[src/rtl/hazard_forward_unit.sv]
// Pipeline hazard unit: EX-stage operand forwarding, load-use stall sequencing
// with flush abort, and saturating stall/forward performance counters.
module hazard_forward_unit #(
    parameter int ADDR_W     = 5,
    parameter int LOAD_STALL = 1,
    parameter int CNT_W      = 16
) (
    input  logic              clk,
    input  logic              rst,
    input  logic              ex_mem_reg_write,
    input  logic [ADDR_W-1:0] ex_mem_write_reg_addr,
    input  logic              mem_wb_reg_write,
    input  logic [ADDR_W-1:0] mem_wb_write_reg_addr,
    input  logic [ADDR_W-1:0] id_ex_instr_rs,
    input  logic [ADDR_W-1:0] id_ex_instr_rt,
    input  logic              id_ex_mem_read,
    input  logic [ADDR_W-1:0] id_ex_write_reg_addr,
    input  logic [ADDR_W-1:0] if_id_instr_rs,
    input  logic [ADDR_W-1:0] if_id_instr_rt,
    input  logic              if_id_uses_rs,
    input  logic              if_id_uses_rt,
    input  logic              flush,
    input  logic              cnt_clear,
    output logic [1:0]        Forward_A,
    output logic [1:0]        Forward_B,
    output logic              stall,
    output logic              pc_write,
    output logic              if_id_write,
    output logic              id_ex_bubble,
    output logic [CNT_W-1:0]  stall_count,
    output logic [CNT_W-1:0]  fwd_count
);

    typedef enum logic [0:0] {
        IDLE = 1'b0,
        HOLD = 1'b1
    } state_t;

    localparam logic [ADDR_W-1:0] ADDR_ZERO  = {ADDR_W{1'b0}};
    localparam logic [CNT_W-1:0]  CNT_MAX    = {CNT_W{1'b1}};
    localparam logic [CNT_W-1:0]  CNT_ONE    = {{(CNT_W-1){1'b0}}, 1'b1};
    localparam logic [2:0]        REM_RELOAD = 3'(LOAD_STALL - 1);

    state_t            state_r;
    logic [2:0]        rem_r;
    logic              hazard_s;
    logic              stall_s;
    logic              fwd_active_s;
    logic [1:0]        forward_a_s;
    logic [1:0]        forward_b_s;
    logic [CNT_W-1:0]  stall_count_r;
    logic [CNT_W-1:0]  fwd_count_r;

    // EX/MEM result is newer than MEM/WB, so it wins when both match.
    function automatic logic [1:0] fwd_sel(
        input logic              exm_we,
        input logic [ADDR_W-1:0] exm_addr,
        input logic              mwb_we,
        input logic [ADDR_W-1:0] mwb_addr,
        input logic [ADDR_W-1:0] src
    );
        logic [1:0] sel;
        if (exm_we && (exm_addr != ADDR_ZERO) && (exm_addr == src)) begin
            sel = 2'b10;
        end else if (mwb_we && (mwb_addr != ADDR_ZERO) && (mwb_addr == src)) begin
            sel = 2'b01;
        end else begin
            sel = 2'b00;
        end
        return sel;
    endfunction

    // Operand forwarding selects for both ALU inputs.
    always_comb begin
        forward_a_s = fwd_sel(ex_mem_reg_write, ex_mem_write_reg_addr,
                              mem_wb_reg_write, mem_wb_write_reg_addr, id_ex_instr_rs);
        forward_b_s = fwd_sel(ex_mem_reg_write, ex_mem_write_reg_addr,
                              mem_wb_reg_write, mem_wb_write_reg_addr, id_ex_instr_rt);
        fwd_active_s = (forward_a_s != 2'b00) || (forward_b_s != 2'b00);
    end

    // Load-use detection plus stall decision; reset and flush both mask the stall.
    always_comb begin
        hazard_s = id_ex_mem_read && (id_ex_write_reg_addr != ADDR_ZERO) &&
                   ((if_id_uses_rs && (if_id_instr_rs == id_ex_write_reg_addr)) ||
                    (if_id_uses_rt && (if_id_instr_rt == id_ex_write_reg_addr)));
        stall_s = 1'b0;
        if (rst || flush) begin
            stall_s = 1'b0;
        end else if (state_r == HOLD) begin
            stall_s = 1'b1;
        end else begin
            stall_s = hazard_s;
        end
    end

    // Stall sequencer: the first stall cycle is spent in IDLE, the rest in HOLD.
    always_ff @(posedge clk or posedge rst) begin
        if (rst) begin
            state_r <= IDLE;
            rem_r   <= 3'd0;
        end else if (flush) begin
            state_r <= IDLE;
            rem_r   <= 3'd0;
        end else begin
            case (state_r)
                IDLE: begin
                    if (hazard_s && (LOAD_STALL > 1)) begin
                        state_r <= HOLD;
                        rem_r   <= REM_RELOAD;
                    end else begin
                        state_r <= IDLE;
                        rem_r   <= 3'd0;
                    end
                end
                HOLD: begin
                    if (rem_r <= 3'd1) begin
                        state_r <= IDLE;
                        rem_r   <= 3'd0;
                    end else begin
                        state_r <= HOLD;
                        rem_r   <= rem_r - 3'd1;
                    end
                end
                default: begin
                    state_r <= IDLE;
                    rem_r   <= 3'd0;
                end
            endcase
        end
    end

    // Saturating performance counters; clear beats increment.
    always_ff @(posedge clk or posedge rst) begin
        if (rst) begin
            stall_count_r <= {CNT_W{1'b0}};
            fwd_count_r   <= {CNT_W{1'b0}};
        end else if (cnt_clear) begin
            stall_count_r <= {CNT_W{1'b0}};
            fwd_count_r   <= {CNT_W{1'b0}};
        end else begin
            if (stall_s && (stall_count_r != CNT_MAX)) begin
                stall_count_r <= stall_count_r + CNT_ONE;
            end
            if (fwd_active_s && (fwd_count_r != CNT_MAX)) begin
                fwd_count_r <= fwd_count_r + CNT_ONE;
            end
        end
    end

    assign Forward_A    = forward_a_s;
    assign Forward_B    = forward_b_s;
    assign stall        = stall_s;
    assign pc_write     = ~stall_s;
    assign if_id_write  = ~stall_s;
    assign id_ex_bubble = stall_s;
    assign stall_count  = stall_count_r;
    assign fwd_count    = fwd_count_r;

endmodule

[config.mk]
export PLATFORM = ihp-sg13g2
export DESIGN_NAME = hazard_forward_unit
export DESIGN_NICKNAME = d
export VERILOG_FILES = /design/src/rtl/hazard_forward_unit.sv
export SDC_FILE = /design/constraint.sdc
export NUM_CORES = 1
export LEC_CHECK = 0
export ABC_AREA = 1
export ABC_CLOCK_PERIOD_IN_PS = 2100
export BUFFER_PORTS_ARGS = -buffer_cell sg13g2_buf_2
export CORE_MARGIN = 20
export CORE_UTILIZATION = 53
export DETAILED_ROUTE_END_ITERATION = 8
export HOLD_SLACK_MARGIN = 0.06
export MAX_ROUTING_LAYER = Metal4
export PLACE_DENSITY = 0.82
export REMOVE_ABC_BUFFERS = 1
export SYNTH_ARGS = -nofsm -noshare
export SYNTH_HDL_FRONTEND = slang
export SYNTH_SLANG_ARGS = --single-unit
[constraint.sdc]
create_clock -name clk -period 2.1 [get_ports clk]
set_input_delay 0.21 -clock clk [delete_from_list [all_inputs] [get_ports clk]]
set_output_delay 0.21 -clock clk [all_outputs]
set_load 0.02 [all_outputs]
# Word-level counts from Yosys, hierarchy flattened
# Index checks and enable logic that the tools add are counted.
# Widths: inputs -> output; s select.
[word_totals]
output_inout_bits = 40
wordCells = 56
inputBits = 44
reg_bits = 36
[op_classes]
muxes = 16
n_eq_ne = 8
addsub = 3
n_bitwise = 2
n_lt_le_gt_ge = 1
n_reduce_logical = 22
[ops]
columns = ["cell", "count"]
rows = [
  ["$mux 16", 4],
  ["$add 16x1->16 const B", 2],
  ["$ne 16x16->1 const B", 2],
  ["$eq 5x5->1", 6],
  ["$reduce_bool 5->1", 3],
  ["$logic_and 1x1->1", 12],
  ["$reduce_bool 2->1", 4],
  ["$mux 1", 6],
  ["$mux 3", 2],
  ["$pmux 3 s2", 1],
  ["$mux 2", 2],
  ["$le 3x1->1 const B", 1],
  ["$logic_or 1x1->1", 3],
  ["$sub 3x1->3 const B", 1],
  ["$not 1->1", 2],
  ["$pmux 1 s2", 1],
]

# Logic depth before layout (Yosys ltp)
# Gate-level depths: netlist of run 1.
[depth]
depth_word = 10
mapped_depth = 13
ltp_nobuf = 13

# Worst setup path after synthesis of run 1
# No wires, ideal clock.
[synth_timing]
kind = "register -> register"
start = "register fwd_count_r[0] (netlist: fwd_count[0])"
end = "register fwd_count_r[14] (netlist: fwd_count[14])"
synth_period_minus_slack_ns = 1.729
setup_slack_ns = 0.371
t_required_ns = 1.982
t_arrival_ns = 1.611
stages_incl_launch_ff = 13
setup_ns = 0.118
cell_sequence = "dfrbpq_1 nand2_2 nor3_2 nand4_1 nor3_2 nand4_1 nor3_2 nand3_1 buf_4 nand2_2 buf_8 nand3_1 nand2_1"
[synth_between]
elab_chain_len = 3
word_cells_on_any_way = 6
classes_between = "1 x add/sub; 1 x eq/ne; 2 x mux; 2 x reduce/logical"
[synth_lines]
columns = ["element", "line_no", "text"]
rows = [
  ["start: declaration", "52", "logic [CNT_W-1:0] fwd_count_r;"],
  ["start signal: assignment", "137", "fwd_count_r <= {CNT_W{1'b0}};"],
  ["start signal: assignment", "140", "fwd_count_r <= {CNT_W{1'b0}};"],
  ["start signal: assignment", "146", "fwd_count_r <= fwd_count_r + CNT_ONE;"],
  ["$add 16x1->16 or $ne 16x16->1 (tied branches)", "146, 145", ""],
  ["$mux 16 or $logic_and 1x1->1 (tied branches)", "145", "if (fwd_active_s && (fwd_count_r != CNT_MAX)) begin"],
  ["$mux 16 or $reduce_bool 2->1 (tied branches)", "n/a", ""],
]
# Parallel ways exist; a longest one is shown, timed or not. The select of a mux whose other input is x is not followed.
# A chain may end at the register's enable or synchronous reset.

# Worst setup path in the final report of run 1
[layout_timing]
start = "register stall_count_r[1] (netlist: stall_count[1])"
end = "register stall_count_r[11] (netlist: stall_count[11])"
[layout_between]
elab_chain_len = 3
word_cells_on_any_way = 6
classes_between = "1 x add/sub; 1 x eq/ne; 2 x mux; 2 x reduce/logical"
[layout_lines]
columns = ["element", "line_no", "text"]
rows = [
  ["start: declaration", "51", "logic [CNT_W-1:0] stall_count_r;"],
  ["start signal: assignment", "136", "stall_count_r <= {CNT_W{1'b0}};"],
  ["start signal: assignment", "139", "stall_count_r <= {CNT_W{1'b0}};"],
  ["start signal: assignment", "143", "stall_count_r <= stall_count_r + CNT_ONE;"],
  ["$add 16x1->16 or $ne 16x16->1 (tied branches)", "143, 142", ""],
  ["$mux 16 or $logic_and 1x1->1 (tied branches)", "142", "if (stall_s && (stall_count_r != CNT_MAX)) begin"],
  ["$mux 16 or $reduce_bool 2->1 (tied branches)", "n/a", ""],
]
# Parallel ways exist; a longest one is shown, timed or not. The select of a mux whose other input is x is not followed.

==> metrics, run 1 <==
clk buf depth 2; Max Clk Rate just over 0.5 GHz; FP Rows 23; switching pwr 231 uW; final hold vios 0; Seq/Total Area, Yosys between 30% and 40%; routability cong. around 0.66; crit path DAT around 2.0 ns; worst skew pair latency around 0.23 ns; Synth cell types 25; Final min period 1.93 ns; main combinational cell family by area after synthesis simple AND/OR/NAND/NOR gates; worst-case reg-to-reg path depth 11; Routed Antenna Nets 0; crit share post-route around nine tenths; Pwr Density between 200 and 300 mW/mm2; CTS buffer count 9; count leader, synth nand2_1; Worst Setup End Kind register; DRC errors left 0; Tapcells 0; reg2reg setup slack 0.17 ns; CP startpoint stall_count[1]; compound-cell area share of the yosys netlist under 10%; worst-path fanout max 7; Layout Area Growth over Synthesis 21.1%; clk sink count 36; Sw Ratio between 10% and 20%; FF-to-FF Start stall_count[1]; crit path launch type register; H-tree depth 3; routed via count 2413; outcome completed; post-synthesis mux area share 0%; initial antenna violation count 0; Slew @ Worst Pin approximately 0.23 ns; HP Class input pin to register; Post-synth top cells nand2_1 (60), dfrbpq_1 (36), inv_1 (33), nand3_1 (33); WS Path Type register to register; overflow left after global routing 0; fin cells 442; Comb pwr share a little under a tenth; DR WL/cell around 22 um; PortBufs between 80 and 90; largest net degree at the start of global routing 9; mapped cell area approximately 0.0045 mm2; 1st-pass router iterations 4; reg2reg end stall_count[11]; Starting Density between 50% and 60%; MaxCap Viol Count 0; Synth area leader dfrbpq_1; Finished Core Util 68.5%; XOR/XNOR share of the synthesized area between 10% and 20%; clock root buffer buf_4; die width around 130 um; Final nets just under 500; Worst Path Required 2.21 ns; Slew Limit Headroom 91.0%; I/O pin cnt 84; YS warnings 1; max-fanout violation count 0; pins over their slew limit 0; Int Pwr 1.15 mW; Peak VDD IR between 2000 and 2500 uV; Synth Flop Type dfrbpq_1; synth top area cells dfrbpq_1 (39%), nand2_1 (9.7%), xnor2_1 (8.4%), nand3_1 (6.6%), nand4_1 (5.3%); Ant. Diodes 0; hold_buf cts 0; syn avg cell area about 14 um2; area post-placement ~0.0053 mm2; final hold slack around 0.16 ns; Static Leak about 180 nW; Clk pin slew, worst setup/hold paths 0.04 ns; Yosys top cell area share between 30 and 40%; #FFs+latches synth 36; first-pass GRT wire length ~15000 um; RSZ-0062 raised after global routing no; Core Region around 0.008 mm2; Clk pwr share between 20% and 30%; Layout Skew 0.00554 ns; CTS tree built; die area around 0.017 mm2; vias in the first global route roughly 2.4k; die height 132 um; Post-Place Cells 424; Final Cell Area between 0.005 and 0.006 mm2; final wirelength around 9500 um; setup violators final 0; HPWL Detailed approximately 7900 um; layout cell share with drive strength beyond 1 approximately a quarter; gate count of the mapped netlist 331; Simple-Gate Fraction of Synth Area 36.7%; 1st-iter DRT viols ~120; sequential group share of total power between 60% and 70%; Tot GR Track Use 10.5%; via density per instance between 5 and 6; Fin Setup TNS 0 ns; CP endpoint stall_count[11]
==> stage by stage <==
step	worst slack [ns]	total power, mW
after floorplan	0.0361	1.01
after global placement	0.220	1.07
after detailed placement	0.111	1.07
after CTS	0.0903	1.39
after global routing	0.0102	1.44
final	0.170	1.38
==> how the worst min path moves through the flow <==
stage	startpoint	endpoint	slack (ns)	depth (start not counted)
finish	cnt_clear	stall_count[15]	0.16	2
global route	cnt_clear	fwd_count[15]	0.15	2
CTS	cnt_clear	stall_count[15]	0.16	2
detailed placement	rem_r[0]	rem_r[0]	0.28	1
global placement	rem_r[2]	rem_r[2]	0.27	2
floorplan	rem_r[2]	rem_r[2]	0.26	2
==> layout by cell type, fill, tap and decap left out, drive strengths merged <==
cell,instances
xnor2,26
and2,1
nor3,14
nand3,33
dfrbpq,36
nor4,4
o21ai,6
a21oi,14
buf,123
or2,2
inv,37
nand2b,5
or4,1
a22oi,1
nor2b,16
xor2,10
nand4,22
a221oi,1
nor2,26
nand2,64
==> power by group through the flow <==
stage          clock (mW)  sequential [mW]  combinational (mW)
6_report            0.321            0.934               0.129
4_1_cts             0.331            0.934               0.130
3_5_place_dp            0            0.946               0.129
5_1_grt             0.360            0.934               0.142
3_3_place_gp            0            0.945               0.126
2_1_floorplan           0            0.948              0.0644
==> registers in the layout, indices dropped and copies added (netlist names) <==
signal       flops
stall_count     16
fwd_count       16
rem_r            3
state_r          1
==> layout make-up <==
type | instances | area (um2)
sequential | 36 | 1760
clock buffer | 9 | 131
fill | 414 | 2510
clock inverter | 4 | 21.8
multi-input combinational | 246 | 2380
timing repair buffer | 114 | 980
inverter | 33 | 180
==> critical path, stage by stage, from the launching register on <==
cell      delay (ns)
dfrbpq_1        0.23
nand2_2         0.10
nor3_2          0.10
nand4_1         0.17
nor3_2          0.20
nand4_1         0.25
nor3_2          0.16
nand3_1         0.20
nand2_2         0.12
buf_2           0.15
nand3_1         0.09
nand2_1         0.04
==> layer usage <==
metal | GRT usage, % | wire (um)
Metal3 | 11.5 | 3950
Metal4 | 0 | 197
Metal2 | 19.8 | 5390
Metal5 | - | 0
==> cell families (layout without fill, tap and decap cells) <==
family / Yosys count / in the layout
and+or+nand+nor: 188 / 188
buffers and inverters: 49 / 160
AOI/OAI and AO/OA: 22 / 22
xor gates and xnor gates: 36 / 36
DFF: 36 / 36
==> what timing repair did <==
action                     in CTS  in global routing
setup endpoints to repair       0                  8
setup buffers                   0                  5
gates resized for setup         0                  1
Power figures use the tool's default switching activity.
==> run 2, diff against run 1 <==
--- a/config.mk
+++ b/config.mk
@@ -9,11 +9,12 @@
 export ABC_CLOCK_PERIOD_IN_PS = 2100
 export BUFFER_PORTS_ARGS = -buffer_cell sg13g2_buf_2
 export CORE_MARGIN = 20
-export CORE_UTILIZATION = 53
+export CORE_UTILIZATION = 54
+export CTS_BUF_LIST = sg13g2_buf_8
 export DETAILED_ROUTE_END_ITERATION = 8
 export HOLD_SLACK_MARGIN = 0.06
 export MAX_ROUTING_LAYER = Metal4
-export PLACE_DENSITY = 0.82
+export PLACE_DENSITY = 0.83
 export REMOVE_ABC_BUFFERS = 1
 export SYNTH_ARGS = -nofsm -noshare
 export SYNTH_HDL_FRONTEND = slang
==> metrics, run 2 (same netlist as run 1, synthesis figures left out) <==
Tapcells 0; Slew @ Worst Pin 0.228 ns; sequential group share of total power about three fifths; worst-path fanout max 8; Final Cell Area around 0.0055 mm2; worst skew pair latency about 0.17 ns; Sw Ratio between 10% and 20%; MaxCap Viol Count 0; Worst Path Required 2.15 ns; clk sink count 36; FF-to-FF Start stall_count[0]; Ant. Diodes 0; Worst Setup End Kind register; setup violators final 0; first-pass GRT wire length between 15000 and 20000 um; Clk pwr share 32.2%; die height about 130 um; die width around 130 um; Max Clk Rate approximately 0.52 GHz; fin cells between 400 and 500; final hold vios 0; I/O pin cnt 84; Metal2 wire length approximately 5600 um; hold_buf cts 0; WL Metal4 ~350 um; most common cell after layout, fill and taps aside buf_2; 1st-pass router iterations 4; FP Rows 23; Final min period about 1.9 ns; Final nets 484; 1st-iter DRT viols about 140; crit path launch type register; reg2reg setup slack 0.18 ns; clock root buffer buf_8; DRC errors left 0; Pwr Density around 280 mW/mm2; area post-placement approximately 0.0053 mm2; outcome completed; Layout Skew roughly 0.0023 ns; Core Region slightly below 0.008 mm2; min-delay src cnt_clear; HP Class input pin to register; vias in the first global route approximately 2.5k; Metal3 wire length around 4000 um; Tot GR Track Use between 10% and 20%; H-tree depth 3; die area around 0.017 mm2; clk buf depth 2; initial antenna violation count 0; routed via count 2513; pins over their slew limit 0; final hold slack around 0.23 ns; Slew Limit Headroom between 90% and 100%; WS Path Type register to register; layout cell share with drive strength beyond 1 roughly a quarter; Comb pwr share ~8.4%; Routed Antenna Nets 0; PortBufs 83; CTS buffer count 9; crit share post-route between 90% and 100%; Starting Density 57.1%; most frequent cells in the layout buf_2 (88), nand2_1 (60), inv_1 (37), dfrbpq_1 (36), nand3_1 (33); DR WL/cell around 23 um; CTS tree built; Peak VDD IR between 3000 and 4000 uV; fill count 400; worst-case reg-to-reg path depth 12; final wirelength 9990 um; largest net degree at the start of global routing 9; Static Leak between 150 and 200 nW; terminating pin of the worst hold path stall_count[15]; reg2reg end stall_count[8]; crit path DAT around 2.0 ns; routability cong. 0.696; overflow left after global routing 0; via density per instance around 5.7; Layout Area Growth over Synthesis 23.1%; Int Pwr between 1 and 1.5 mW; max-fanout violation count 0; worst hold stages 2; Clk pin slew, worst setup/hold paths 0.03 ns; Post-Place Cells 423; HPWL Detailed roughly 8200 um; switching pwr between 200 and 300 uW
==> run 2: changes by cell type in the layout (fill, tap and decap cells not counted) <==
cell | previous run | this run
buf_4 | 9 | 0
buf_8 | 0 | 9
buf_1 | 30 | 26
buf_2 | 84 | 88
==> run 2: power groups by stage <==
stage               sequential (mW)  clock, mW  combinational [mW]
finish                        0.938      0.508               0.132
global route                  0.938      0.540               0.146
CTS                           0.938      0.514               0.132
detailed placement            0.946          0               0.131
global placement              0.945          0               0.125
floorplan                     0.948          0              0.0644
==> run 2: stage by stage <==
stage / setup WS, ns / TNS (ns) / power [mW] / util, %
floorplan: 0.0361 / 0 / 1.01 / -
global placement: 0.279 / 0 / 1.07 / 66.7
detailed placement: 0.121 / 0 / 1.08 / 66.7
CTS: 0.115 / 0 / 1.58 / 69.7
global route: -0.0250 / -0.0682 / 1.62 / 70.3
finish: 0.185 / 0 / 1.58 / 70.3
==> run 2: worst max-delay path by stage <==
stage                         startpoint  cells after the start              to  slack [ns]
after floorplan             fwd_count[0]                     11   fwd_count[14]        0.04
after global placement    stall_count[0]                     11  stall_count[7]        0.28
after detailed placement  stall_count[0]                     11  stall_count[8]        0.12
after CTS                 stall_count[0]                     11  stall_count[8]        0.12
after global routing        fwd_count[0]                     12    fwd_count[3]       -0.02
final                     stall_count[0]                     12  stall_count[8]        0.18
==> run 2: final cells by class <==
type	instances	area, um2	area share [%]
sequential	36	1760	31.8
inverter	33	180	3.24
multi-input combinational	246	2380	43.0
clock buffer	9	212	3.83
clock inverter	4	21.8	0.393
timing repair buffer	114	987	17.8
==> run 2: worst max-delay path, cell delays in order, from the launching register on <==
cell	delay (ns)
dfrbpq_1	0.23
nand2_2	0.10
nor3_2	0.12
nand4_1	0.23
nor3_2	0.16
nand4_1	0.15
buf_2	0.12
nor3_2	0.11
nand3_1	0.19
nand2_2	0.10
buf_2	0.14
nand3_1	0.08
nand2_1	0.04
==> run 2: metal layers <==
layer,vias to the layer above,global-route usage (%),part of all wire [%]
Metal4,0,0.217,3.5
Metal5,-,-,0
Metal3,71,11.6,40
Metal2,1104,21.4,56
Metal1,1338,-,-
==> run 2: timing repair <==
item | CTS | global route
endpoints found under the hold margin | 0 | 0
setup buffers | 0 | 6
gates resized for setup | 0 | 1
setup endpoints to repair | 0 | 23
==> run 3, diff against run 2 <==
--- a/config.mk
+++ b/config.mk
@@ -7,7 +7,7 @@
 export LEC_CHECK = 0
 export ABC_AREA = 1
 export ABC_CLOCK_PERIOD_IN_PS = 2100
-export BUFFER_PORTS_ARGS = -buffer_cell sg13g2_buf_2
+export BUFFER_PORTS_ARGS = -buffer_cell sg13g2_buf_1
 export CORE_MARGIN = 20
 export CORE_UTILIZATION = 54
 export CTS_BUF_LIST = sg13g2_buf_8
@@ -16,6 +16,8 @@
 export MAX_ROUTING_LAYER = Metal4
 export PLACE_DENSITY = 0.83
 export REMOVE_ABC_BUFFERS = 1
+export SLEW_MARGIN = 20
 export SYNTH_ARGS = -nofsm -noshare
 export SYNTH_HDL_FRONTEND = slang
 export SYNTH_SLANG_ARGS = --single-unit
+export TNS_END_PERCENT = 30
==> metrics, run 3 (same netlist as run 1, synthesis figures left out) <==
largest net degree at the start of global routing 9; crit share post-route about nine tenths; Clk pin slew, worst setup/hold paths around 0.030 ns; HP Class input pin to register; fin cells approximately 440; DR WL/cell approximately 22 um; first-pass GRT wire length approximately 15000 um; clock root buffer buf_8; Static Leak between 150 and 200 nW; routability cong. 0.697; worst-path fanout max 5; DRC errors left 0; Starting Density 57.1%; clk buf depth 2; via density per instance 5.43; PortBufs 83; Worst Path Required 2.15 ns; Tapcells 0; CTS tree built; HPWL Detailed roughly 8000 um; most frequent cells in the layout buf_1 (114), nand2_1 (60), inv_1 (37), dfrbpq_1 (36), nand3_1 (33); clk sink count 36; final hold vios 0; Layout Skew around 0.0036 ns; WS Path Type register to register; cts repair resizes 0; crit path launch type register; die width about 130 um; most common cell after layout, fill and taps aside buf_1; 1st-pass router iterations 4; layout cell share with drive strength beyond 1 around 4.3%; die area roughly 0.017 mm2; I/O pin cnt between 80 and 90; Post-Place Cells around 430; overflow left after global routing 0; FP Rows 23; H-tree depth 3; die height roughly 130 um; pins over their slew limit 0; max-fanout violation count 0; Peak VDD IR between 3000 and 4000 uV; initial antenna violation count 0; Fin Setup TNS 0 ns; Pwr Density about 290 mW/mm2; worst skew pair latency between 0.15 and 0.2 ns; Tot GR Track Use 11.0%; Routed Antenna Nets 0; crit path DAT 1.98 ns; final wirelength about 9600 um; Worst Setup End Kind register; Layout Area Growth over Synthesis 19.5%; Final min period a little under 2 ns; CTS buffer count 9; Core Region around 0.008 mm2; Slew @ Worst Pin 0.235 ns; outcome completed; Final nets roughly 480; setup violators final 0; routed via count approximately 2.4k; Slew Limit Headroom 90.6%; Max Clk Rate 0.518 GHz; MaxCap Viol Count 0; 1st-iter DRT viols 85; Ant. Diodes 0; vias in the first global route approximately 2.5k
run 3: metal layers:
metal / routed length [um] / GRT usage (%)
Metal2: 5470 / 20.4
Metal4: 51 / 0
Metal3: 4080 / 12.1
Metal5: 0 / -
run 3: repair_timing:
item,CTS,global route
hold buffers,0,0
setup buffers,0,3
endpoints found under the hold margin,0,0
setup endpoints to repair,0,6
run 3: power breakdown:
group	internal [mW]	switching, mW	total (mW)
registers	0.934	0.00307	0.937
logic	0.0501	0.0718	0.122
clock network	0.320	0.189	0.509
run 3: final cells by class:
cell class / instances / area, um2
fill: 400 / 2500
multi-input combinational: 246 / 2380
sequential: 36 / 1760
timing repair buffer: 114 / 827
clock buffer: 9 / 212
inverter: 33 / 180
clock inverter: 4 / 21.8
run 3: path summary, 6_finish.rpt:
check                                from             end  slack (ns)  cells past startpoint
setup / recovery           stall_count[0]  stall_count[7]        0.17                     12
hold / removal                      flush        rem_r[2]        0.26                      3
setup reg to reg           stall_count[0]  stall_count[7]        0.17                     12
hold reg to reg                  rem_r[0]        rem_r[0]        0.28                      1
max in group asynchronous             rst   fwd_count[12]        1.21                      4
min in group asynchronous             rst        rem_r[1]        0.41                      2
run 3: worst max-delay path: stages (launching register included):
cell and delay (ns):
dfrbpq_1 0.23, nand2_2 0.09, nor3_2 0.11, nand4_1 0.20, nor3_2 0.20, nand4_1 0.24, nor3_2 0.17, nand3_1 0.17
nand2_2 0.09, buf_1 0.13, nand2_1 0.09, nand2_1 0.05, nand2_1 0.04
run 3: metrics by stage:
stage                     area (um2)  hold WS [ns]  power (mW)  util [%]  setup slack [ns]
final                           5390         0.263        1.57      68.3             0.171
after global routing            5390         0.277        1.62      68.3          -0.00835
after CTS                       5370         0.257        1.58      68.0             0.127
after detailed placement        5130         0.276        1.07      65.1             0.135
after global placement          5130         0.269        1.06      65.1             0.320
after floorplan                 4330         0.257        1.01         -            0.0361
